## config.mk

```make
export PLATFORM = asap7
export DESIGN_NAME = oam_dma_controller
export DESIGN_NICKNAME = d
export VERILOG_FILES = /design/src/rtl/gb_dma_pkg.sv /design/src/rtl/oam_dma_controller.sv
export SDC_FILE = /design/constraint.sdc
export NUM_CORES = 1
export LEC_CHECK = 0
export CORE_MARGIN = 2
export CORE_UTILIZATION = 45
export CORNER = BC
export CTS_CLUSTER_DIAMETER = 10
export DETAILED_ROUTE_END_ITERATION = 6
export DONT_BUFFER_PORTS = 1
export PLACE_DENSITY = 0.73
export SETUP_SLACK_MARGIN = 20.0
export SYNTH_ARGS = -nofsm -noshare
export SYNTH_HDL_FRONTEND = slang
export SYNTH_SLANG_ARGS = --single-unit
```

## constraint.sdc

```tcl
# times in ps, capacitances in fF
create_clock -name clock -period 200 [get_ports clock]
set_input_delay 20 -clock clock [delete_from_list [all_inputs] [get_ports clock]]
set_output_delay 20 -clock clock [all_outputs]
set_load 5 [all_outputs]
```

## src/rtl/gb_dma_pkg.sv

```systemverilog
// rtl/gb_dma_pkg.sv - shared types and constants for the OAM DMA controller
package gb_dma_pkg;

    typedef enum logic [1:0] {
        IDLE  = 2'd0,
        START = 2'd1,
        XFER  = 2'd2
    } dma_state_t;

    localparam int         OAM_LEN   = 160;
    localparam logic [7:0] ECHO_MASK = 8'hDF;
    localparam logic [7:0] ECHO_BASE = 8'hE0;

    // Echo RAM (E0-FF) mirrors WRAM, so those source pages are folded onto C0-DF.
    function automatic logic [7:0] fold_src(input logic [7:0] src);
        return (src >= ECHO_BASE) ? (src & ECHO_MASK) : src;
    endfunction

endpackage

```

## src/rtl/oam_dma_controller.sv

```systemverilog
// rtl/oam_dma_controller.sv - OAM DMA sequencer triggered by FF46 writes
//
// Ports:
//   clock, reset         core clock, asynchronous active-high reset
//   cfg_we/cfg_wdata     FF46 write strobe and source high byte
//   cfg_rdata            last value written to FF46 (unfolded)
//   dma_active           bus owned by DMA (START or XFER)
//   dma_A/dma_rd_n/dma_Di shared bus address, read strobe, read data
//   oam_addr/oam_wdata/oam_we  dedicated OAM write port
module oam_dma_controller
    import gb_dma_pkg::*;
#(
    parameter int CPB = 4,
    parameter int LEN = OAM_LEN
) (
    input  logic        clock,
    input  logic        reset,
    input  logic        cfg_we,
    input  logic [7:0]  cfg_wdata,
    output logic [7:0]  cfg_rdata,
    output logic        dma_active,
    output logic [15:0] dma_A,
    output logic        dma_rd_n,
    input  logic [7:0]  dma_Di,
    output logic [7:0]  oam_addr,
    output logic [7:0]  oam_wdata,
    output logic        oam_we
);

    localparam int             PW         = $clog2(CPB);
    localparam logic [PW-1:0]  PHASE_LAST = PW'(CPB - 1);
    localparam logic [7:0]     IDX_LAST   = 8'(LEN - 1);

    dma_state_t    state, state_n;
    logic [PW-1:0] phase, phase_n;
    logic [7:0]    idx, idx_n;
    logic [7:0]    src_raw;
    logic [7:0]    src_eff;
    logic          phase_done;

    always_ff @(posedge clock or posedge reset) begin
        if (reset) begin
            state   <= IDLE;
            phase   <= '0;
            idx     <= 8'h00;
            src_raw <= 8'h00;
            src_eff <= 8'h00;
        end else begin
            state <= state_n;
            phase <= phase_n;
            idx   <= idx_n;
            if (cfg_we) begin
                src_raw <= cfg_wdata;
                src_eff <= fold_src(cfg_wdata);
            end
        end
    end

    assign phase_done = (phase == PHASE_LAST);

    always_comb begin
        state_n    = state;
        phase_n    = phase;
        idx_n      = idx;
        dma_active = 1'b0;
        dma_rd_n   = 1'b1;
        oam_we     = 1'b0;

        case (state)
            IDLE: begin
            end
            START: begin
                dma_active = 1'b1;
                if (phase_done) begin
                    state_n = XFER;
                    phase_n = '0;
                    idx_n   = 8'h00;
                end else begin
                    phase_n = phase + 1'b1;
                end
            end
            XFER: begin
                dma_active = 1'b1;
                dma_rd_n   = 1'b0;
                if (phase_done) begin
                    oam_we  = 1'b1;
                    phase_n = '0;
                    if (idx == IDX_LAST) begin
                        state_n = IDLE;
                    end else begin
                        idx_n = idx + 8'd1;
                    end
                end else begin
                    phase_n = phase + 1'b1;
                end
            end
            default: begin
                state_n = IDLE;
                phase_n = '0;
            end
        endcase

        // A new FF46 write wins over everything, including the final byte:
        // the in-flight byte is dropped and the copy restarts from scratch.
        if (cfg_we) begin
            state_n = START;
            phase_n = '0;
            idx_n   = 8'h00;
            oam_we  = 1'b0;
        end
    end

    assign cfg_rdata = src_raw;
    assign dma_A     = {src_eff, idx};
    assign oam_addr  = idx;
    // Gate the pass-through so the write port reads zero whenever no write is issued.
    assign oam_wdata = oam_we ? dma_Di : 8'h00;

endmodule

```

==> out/metrics.cfg, run 1 <==
[logic_synthesis]
synth_comb_area_leader = simple AND/OR/NAND/NOR gates
ys_seq_area_share_pct = 41.9
synth.ff_latch_count = 21
async_flop_share_pct = 100
synth_simple_gate_area_share_pct = 22.8
synth_fa_ha_area_share_pct = 0
syn_area_um2 = 19.0
ys.flop_type = DFFASRHQNx1
synth_most_common_cell = INVx1
synthXorXnorAreaFrac_pct = 1.69
syn_area_per_cell_um2 = 0.126
synth_compound_area_share_pct = 18.8
yosysUniqueCellTypes = 27
yosys.area.top_type = DFFASRHQNx1
synth_top_area_share_pct = 41.9
synthCells = 151
yosys_warnings = 1
synth_commonest_cells = INVx1 (23), DFFASRHQNx1 (21), BUFx2 (19)
synth_area_leaders = DFFASRHQNx1 (42%), NAND2x1 (7.4%), BUFx2 (7.3%), OA21x2 (5.9%), INVx1 (5.3%)

[drt]
firstDrtPassIters = 3
via_per_inst = 6.04
finalWirelength_um = 441
vias = 1455
wl_per_cell_um = 1.83
drt_iter0_drc = 19
drc_errors = 0
ant_nets = 0

[floorplanning]
die_area_um2 = 110
start_util_pct = 47.6
core_region_area_um2 = 39.9
die_y_um = 10.5
design.portCount = 62
num_rows = 23
fp.dieW_um = 10.5

[sta]
finalSetupTns_ps = 0
fin_crit_ps = 189
min_period_over_period_pct = 94.7
holdWs_ps = -0.494
fmax_mhz = 5280
finalWorstSetupSlack_ps = 10.7
rsz0062_at_grt = yes
slew-limit-headroom_pct = 60.5
final-setup-viol-count = 0
slew_violations = 0
tightest_slew_ps = 126
hold_violations = 2
fin_skew_ps = 2.91

[cts]
cts-root-buf = BUFx2
path_clk_slew_ps = 26
numClockSinks = 21
cts_tree = built
clock_latency_ps = 35
htree_levels = 1
cts_buffer_depth = 2
cts_buffers = 3

[finish]
drive_gt1_share_pct = 42.1
stdcell_area_um2 = 24.1
n_fill_cell = 203
final_util_pct = 60.5
antenna_cells = 0
fin_nets = 215
syn2layout_area_growth_pct = 27.1

[critical_path]
end_kind = output pin
reg2reg_depth = 6
r2r_slack_ps = 17
critical_path.endpoint = oam_wdata[0]
cp_max_fo = 6
startpoint = phase[1]$_DFFE_PP0P_
reg2reg_to = oam_addr[7]$_DFFE_PP0P_
worstSetupPathType = register to output pin
required_ps = 180
r2r-start = oam_addr[1]$_DFFE_PP0P_
cp-start-kind = register
arrival_ps = 169

[hold_path]
hold_class = primary input to asynchronous set/reset pin

[global_route]
grt.m3_usage_pct = 10.2
gr-usage-all-layers_pct = 4.95
grt_max_degree = 22
grt_util_m2_pct = 9.86
grt_pass1_vias = 1396
busiest_layer = M3
gr-total-overflow = 0
m4_usage_pct = 1.90
grt_pass1_wl_um = 702

[outcome]
status = finished, violations left
failed_checks = negative hold slack

[power_and_ir_drop]
power_density_nw_per_um2 = 14500
leakage_nw = 13.7
ir_drop_mv = 4.51

[placement]
place_ws_ps = 16.6
gp_congestion = 0.507
hpwl_um = 334
dpl_cell_area_um2 = 20.8
port_buffers = 0

[run]
cap_viol_max_count = 0

-- area by class of cell --
cell class                 count  area (um2)  area share, %
multi-input combinational     85        8.97           37.1
sequential                    21        7.96           33.0
timing repair buffer          41        3.48           14.4
tap                           46        1.34           5.56
inverter                      23        1.02           4.23
tie                           21       0.919           3.80
clock buffer                   4       0.452           1.87
-- report_power, final --
| group | switching, mW | internal, mW |
|---|---|---|
| clock network | 0.0488 | 0.0543 |
| registers | 0.00764 | 0.125 |
| logic | 0.0717 | 0.0437 |
-- cell usage in the layout, fill, tap and decap left out --
cell type,count
OR3x1,4
AO221x1,1
AO21x1,10
AND3x1,4
NOR2x1,6
OR2x2,2
AND2x4,9
NAND2x1,15
OR5x1,1
AO22x2,2
OR4x2,1
DFFASRHQNx1,21
BUFx6f,2
OA21x2,11
NAND2x2,1
OA211x2,3
BUFx3,24
BUFx2,18
OAI21x1,4
OR4x1,1
AO32x2,1
AOI21x1,2
AND4x2,2
TIEHIx1,21
INVx2,1
INVx1,22
XOR2x2,2
AND4x1,1
BUFx12,1
AND2x2,1
AO21x2,1
-- repair_timing --
item | 4_1_cts | 5_1_grt
hold buffers | 15 | 0
setup buffers | 5 | 4
hold endpoints to repair | 11 | 0
endpoints found under the setup margin | 15 | 15
gates resized for setup | 14 | 3
gates cloned | 2 | 0
pin swaps | 8 | 12
-- worst min path at each step --
| stage | startpoint | to | slack (ps) |
|---|---|---|---|
| 2_1_floorplan | cfg_wdata[0] | cfg_rdata[0]$_DFFE_PP0P_ | 24 |
| 3_3_place_gp | cfg_we | state[0]$_DFFE_PP0P_ | 23 |
| 3_5_place_dp | cfg_we | state[0]$_DFFE_PP0P_ | 23 |
| 4_1_cts | reset | src_eff[5]$_DFFE_PP0P_ | 0.2 |
| 5_1_grt | reset | cfg_rdata[3]$_DFFE_PP0P_ | 0.3 |
| 6_report | reset | cfg_rdata[3]$_DFFE_PP0P_ | -0.5 |
-- per-stage QoR --
step,power [mW],cells
after floorplan,0.232,171
after global placement,0.234,211
after detailed placement,0.235,211
after CTS,0.352,237
after global routing,0.364,241
final,0.351,241
-- cell families after synthesis --
| kind of cell | count (synthesis) |
|---|---|
| DFF | 21 |
| AOI/OAI and AO/OA | 34 |
| xor gates and xnor gates | 2 |
| buffers and inverters | 45 |
| and+or+nand+nor | 48 |
| other | 1 |
-- routing by layer --
layer | vias up | wire (um)
M1 | 539 | -
M2 | 743 | 151
M3 | 130 | 211
M4 | 43 | 50
M5 | 0 | 28
M6 | 0 | 0
M7 | - | 0
-- critical path: stages, from the launching register on --
cell         delay (ps)
DFFASRHQNx1          51
NOR2x1               13
AND4x2               31
BUFx6f               19
AND2x4               18
-- registers in the layout, indices dropped and copies added (netlist names) --
name / flops
src_eff: 1
oam_addr: 8
state: 2
cfg_rdata: 8
phase: 2
Note: power is estimated with default switching activity, not from simulation.
==> run 2, diff against run 1 <==
GPL_TIMING_DRIVEN = 0   (was unset)
==> run 2 against run 1 <==
Critical path type is now register to register. Clock power fell by 24%. Register-to-register slack got worse by 14 ps. Sequential share of layout area decreased by 0.49 points. Via count rose by 3.2%. Utilization up 0.91 points. Global-route usage rose by 0.25 points. Critical path depth up 3. Power decreased by 4.7%. Final area up 1.5%. The flow now finishes without violations. Combinational power grew 9%. Non-clock buffer count grew 9.
==> out/metrics.cfg, run 2 (synthesis results as in run 1) <==
[drt]
drt_iter0_drc = 59
drc_errors = 0
wl_m4_um = 49
vias = 1501
wl_m3_um = 234
wl_per_cell_um = 1.91
via_per_inst = 6.03
finalWirelength_um = 476
ant_nets = 0
wl_m2_um = 157
firstDrtPassIters = 2

[finish]
final_cells = 249
final_util_pct = 61.4
layout_commonest_cell = BUFx2
antenna_cells = 0
fin_nets = 223
n_fill_cell = 209
syn2layout_area_growth_pct = 29.0
drive_gt1_share_pct = 45.3
layout_common_cells = BUFx2 (35), DFFASRHQNx1 (21), TIEHIx1 (21), INVx1 (19), NAND2x1 (16)

[power_and_ir_drop]
leakage_nw = 13.7
ir_drop_mv = 4.39
power_density_nw_per_um2 = 13600

[critical_path]
arrival_ps = 223
reg2reg_depth = 7
cp-start-kind = register
required_ps = 226
cpMostUsedCell = BUFx6f
slowest_stage = DFFASRHQNx1
reg2reg_to = oam_addr[3]$_DFFE_PP0P_
r2r-start = oam_addr[1]$_DFFE_PP0P_
end_kind = register
worstSetupPathType = register to register
cp_max_fo = 5
slowest_delay_ps = 48
path_cells = OR3x1 > BUFx6f > OR5x1 > AO22x2 > BUFx6f > NAND2x1 > AO32x2
r2r_slack_ps = 2

[floorplanning]
fp.dieW_um = 10.5
die_area_um2 = 110
core_region_area_um2 = 39.9
die_y_um = 10.5
start_util_pct = 47.6
design.portCount = 62
num_rows = 23

[sta]
slew-limit-headroom_pct = 59.3
holdWs_ps = 1.72
fin_crit_ps = 198
fmax_mhz = 5060
fin_skew_ps = 3.81
min_period_over_period_pct = 98.8
final-setup-viol-count = 0
finalWorstSetupSlack_ps = 2.43
rsz0062_at_grt = yes
tightest_slew_ps = 130
slew_violations = 0
hold_violations = 0

[cts]
cts_buffer_depth = 2
htree_levels = 1
path_clk_slew_ps = 30
cts-root-buf = BUFx2
cts_buffers = 3
cts_tree = built
clock_latency_ps = 37
numClockSinks = 21

[global_route]
grt_pass1_vias = 1451
grt_max_degree = 22
gr-usage-all-layers_pct = 5.20
gr-total-overflow = 0
grt_pass1_wl_um = 742

[run]
cap_viol_max_count = 0

[placement]
gp_congestion = 0.494
dp_cells = 217
port_buffers = 0
hpwl_um = 365
place_ws_ps = -19.7

[hold_path]
hold_depth = 4
min_from = cfg_wdata[6]
hold_class = primary input to register
min_to = cfg_rdata[6]$_DFFE_PP0P_

[outcome]
status = finished, final reports clean

## run 2: cell count changes in the layout (fill, tap and decap cells not counted), moves of 2 or more
cell	previous run	this run
BUFx2	18	35
BUFx3	24	13
BUFx6f	2	5
INVx1	22	19
INVx2	1	3
## run 2: final cells by class
class,count,area (um2),share of cell area [%]
plain buffers,22,1.92,7.85
clock buffers,3,0.219,0.892
clock inverters,1,0.0875,0.357
inverters,23,1.08,4.40
multi-input cells,84,8.70,35.5
flip-flops and latches,21,7.96,32.5
well taps,46,1.34,5.47
tie cells,21,0.919,3.75
repair buffers,28,2.27,9.28
## run 2: timing repair
action | CTS | global route
setup buffers | 10 | 0
hold buffers | 16 | 0
endpoints found under the hold margin | 19 | 0
endpoints found under the setup margin | 18 | 20
cloned | 2 | 0
pin swaps | 13 | 4
gates resized for setup | 20 | 3
## run 2: routing by layer
| layer | GRT usage [%] | vias up | share of wire (%) |
|---|---|---|---|
| M2 | 9.64 | 792 | 33 |
| M6 | 0 | 0 | 0 |
| M4 | 2.04 | 38 | 10 |
| M3 | 11.2 | 119 | 49 |
| M7 | 0 | - | 0 |
| M1 | - | 552 | - |
| M5 | 2.40 | 0 | 7.4 |
## run 2: worst max path at each step
stage                                       start                       to  slack, ps  depth (start not counted)
after global routing      oam_addr[0]$_DFFE_PP0P_  oam_addr[3]$_DFFE_PP0P_         -2                          7
after global placement    oam_addr[0]$_DFFE_PP0P_  oam_addr[3]$_DFFE_PP0P_        -18                          7
final                     oam_addr[1]$_DFFE_PP0P_  oam_addr[3]$_DFFE_PP0P_          2                          7
after floorplan           oam_addr[0]$_DFFE_PP0P_  oam_addr[3]$_DFFE_PP0P_        -11                          7
after CTS                 oam_addr[0]$_DFFE_PP0P_  oam_addr[3]$_DFFE_PP0P_          3                          7
after detailed placement  oam_addr[0]$_DFFE_PP0P_  oam_addr[3]$_DFFE_PP0P_        -20                          7
## run 2: through the flow
step	instance area, um2	power, mW	TNS (ps)
after floorplan	19.9	0.232	-55.0
after global placement	21.2	0.240	-112
after detailed placement	21.2	0.241	-124
after CTS	24.4	0.334	0
after global routing	24.5	0.346	-4.64
final	24.5	0.334	0
## run 2: worst max-delay path, delay by kind of cell, from the launching register on
family | cells | cell delay, ps
and+or+nand+nor | 3 | 67
DFF | 1 | 48
AOI/OAI and AO/OA | 2 | 44
buffers and inverters | 2 | 27
## run 2: report_power, final
part | internal (mW) | leakage, nW | switching (mW)
sequential | 0.125 | 2.33 | 0.00658
clock | 0.0239 | 0.196 | 0.0542
combinational | 0.0494 | 11.2 | 0.0755
total | 0.198 | 13.7 | 0.136
==> run 3, diff against run 2 <==
CELL_PAD_IN_SITES_DETAIL_PLACEMENT = 0   (was unset)
CELL_PAD_IN_SITES_GLOBAL_PLACEMENT = 2   (was unset)
CORE_UTILIZATION = 33   (was 45)
PLACE_DENSITY = 0.85   (was 0.73)
==> run 3 against run 2 <==
The run now ends with negative setup slack unresolved. Worst hold slack barely moved. Critical path type unchanged. Utilization fell by 16 points. Critical path depth did not move. Combinational power barely moved. Cell count rose by 4.4%. Sequential share of layout area shrank 0.57 points. Largest power group unchanged. Sequential cell count did not move.
==> out/metrics.cfg, run 3 (synthesis results as in run 1) <==
[outcome]
status = finished, violations left
failed_checks = negative setup slack

[finish]
layout_commonest_cell = BUFx2
stdcell_area_um2 = 24.9
drive_gt1_share_pct = 45.6
layout_common_cells = BUFx2 (35), DFFASRHQNx1 (21), TIEHIx1 (21), INVx1 (20), BUFx3 (17)
n_fill_cell = 282
syn2layout_area_growth_pct = 31.3
fin_nets = 226
antenna_cells = 0
final_cells = 260

[floorplanning]
fp.dieW_um = 11.6
num_rows = 27
die_area_um2 = 134
core_region_area_um2 = 54.7
design.portCount = 62
start_util_pct = 34.7
die_y_um = 11.6

[sta]
slew_violations = 0
fin_skew_ps = 3.56
fmax_mhz = 4910
min_period_over_period_pct = 102
rsz0062_at_grt = yes
final-setup-viol-count = 6
hold_violations = 0
finalSetupTns_ps = -8.07
slew-limit-headroom_pct = 58.1
tightest_slew_ps = 134
finalWorstSetupSlack_ps = -3.55
fin_crit_ps = 204

[global_route]
gr-total-overflow = 0
grt.m3_usage_pct = 9.37
grt_util_m2_pct = 8.41
grt_pass1_vias = 1497
busiest_layer = M3
gr-usage-all-layers_pct = 4.39
grt_pass1_wl_um = 778
m4_usage_pct = 1.12
grt_max_degree = 22

[critical_path]
cp_max_fo = 5
worstSetupPathType = register to register
arrival_ps = 229
crit_family = simple AND/OR/NAND/NOR gates
critPathBufInv = 2
cp-start-kind = register
end_kind = register
cpMostUsedCell = BUFx6f
path_cells = OR3x1 > BUFx6f > OR5x1 > AO22x2 > BUFx6f > NAND2x1 > AO32x2
slowest_stage = DFFASRHQNx1
required_ps = 225
slowest_delay_ps = 47

[cts]
clock_latency_ps = 36
cts_buffers = 3
numClockSinks = 21
cts_tree = built
htree_levels = 1
cts_buffer_depth = 2
path_clk_slew_ps = 30
cts-root-buf = BUFx2

[power_and_ir_drop]
power_density_nw_per_um2 = 13400
combPwrFrac_pct = 37.7
power_frac_clock_pct = 23.1
leakage_nw = 14.0
p_sw_share_pct = 40.7
seq_power_share_pct = 39.3
switchingPower_mw = 0.136
p_int_mw = 0.198
ir_drop_mv = 3.00
power.total_mw = 0.334

[drt]
ant_nets = 0
firstDrtPassIters = 2
vias = 1503
drt_iter0_drc = 19
finalWirelength_um = 495
via_per_inst = 5.78
wl_per_cell_um = 1.90
drc_errors = 0

[placement]
gp_congestion = 0.525
place_ws_ps = -20.3
hpwl_um = 375
port_buffers = 0
dpl_cell_area_um2 = 21.4
dp_cells = 225

[hold_path]
hold_class = primary input to register

[run]
cap_viol_max_count = 0

run 3: changes by cell type in the layout (fill, tap and decap cells not counted), sizes merged:
cell,before,now
BUF,53,56
run 3: power by group through the flow:
stage                     Combinational (mW)  Sequential [mW]  Clock (mW)
after floorplan                       0.0958            0.137           0
after global placement                 0.103            0.137           0
after detailed placement               0.103            0.138           0
after CTS                              0.125            0.131      0.0793
after global routing                   0.131            0.132      0.0831
final                                  0.126            0.131      0.0771
run 3: path summary, 6_finish.rpt:
kind / endpoint / depth (start not counted) / slack, ps / from
max in group asynchronous: oam_addr[7]$_DFFE_PP0P_ / 2 / 163 / reset
min in group asynchronous: cfg_rdata[2]$_DFFE_PP0P_ / 2 / 9 / reset
min reg2reg: oam_addr[4]$_DFFE_PP0P_ / 2 / 50 / oam_addr[4]$_DFFE_PP0P_
min: cfg_rdata[6]$_DFFE_PP0P_ / 4 / 2 / cfg_wdata[6]
max: oam_addr[3]$_DFFE_PP0P_ / 7 / -4 / oam_addr[1]$_DFFE_PP0P_
max reg2reg: oam_addr[3]$_DFFE_PP0P_ / 7 / -4 / oam_addr[1]$_DFFE_PP0P_
run 3: cell type report:
cell class | count | area [um2] | area share [%]
Buffer | 22 | 1.87 | 7.48
Clock buffer | 3 | 0.219 | 0.877
Clock inverter | 1 | 0.0875 | 0.351
Inverter | 23 | 1.08 | 4.32
Multi-Input combinational cell | 84 | 8.70 | 34.9
Sequential cell | 21 | 7.96 | 31.9
Tap cell | 54 | 1.57 | 6.31
Tie cell | 21 | 0.919 | 3.68
Timing Repair Buffer | 31 | 2.54 | 10.2
run 3: worst min-delay path, stage by stage:
cell and delay (ps):
BUFx2 10, INVx1 6, NAND2x1 6, OA21x2 11
run 3: timing repair:
item / in CTS / in global routing
gates resized for setup: 21 / 1
endpoints found under the setup margin: 18 / 18
hold endpoints to repair: 9 / 2
hold buffers: 15 / 1
setup buffers: 12 / 1
gates cloned: 2 / 0
pin swaps: 12 / 5
run 3: per-stage QoR:
stage / hold slack, ps / util [%]
final: 1.75 / 45.6
after global routing: 1.37 / 45.6
after CTS: 0.0273 / 45.3
after detailed placement: 24.7 / 39.2
after global placement: 24.6 / 39.2
after floorplan: 24.4 / -
run 3: per-layer routing:
layer / share of wire, % / vias up / routed length, um
M1: - / 558 / -
M2: 34 / 800 / 168
M3: 49 / 108 / 241
M4: 8.7 / 37 / 43
M5: 8.3 / 0 / 41
M6: 0 / 0 / 0
M7: 0 / - / 0
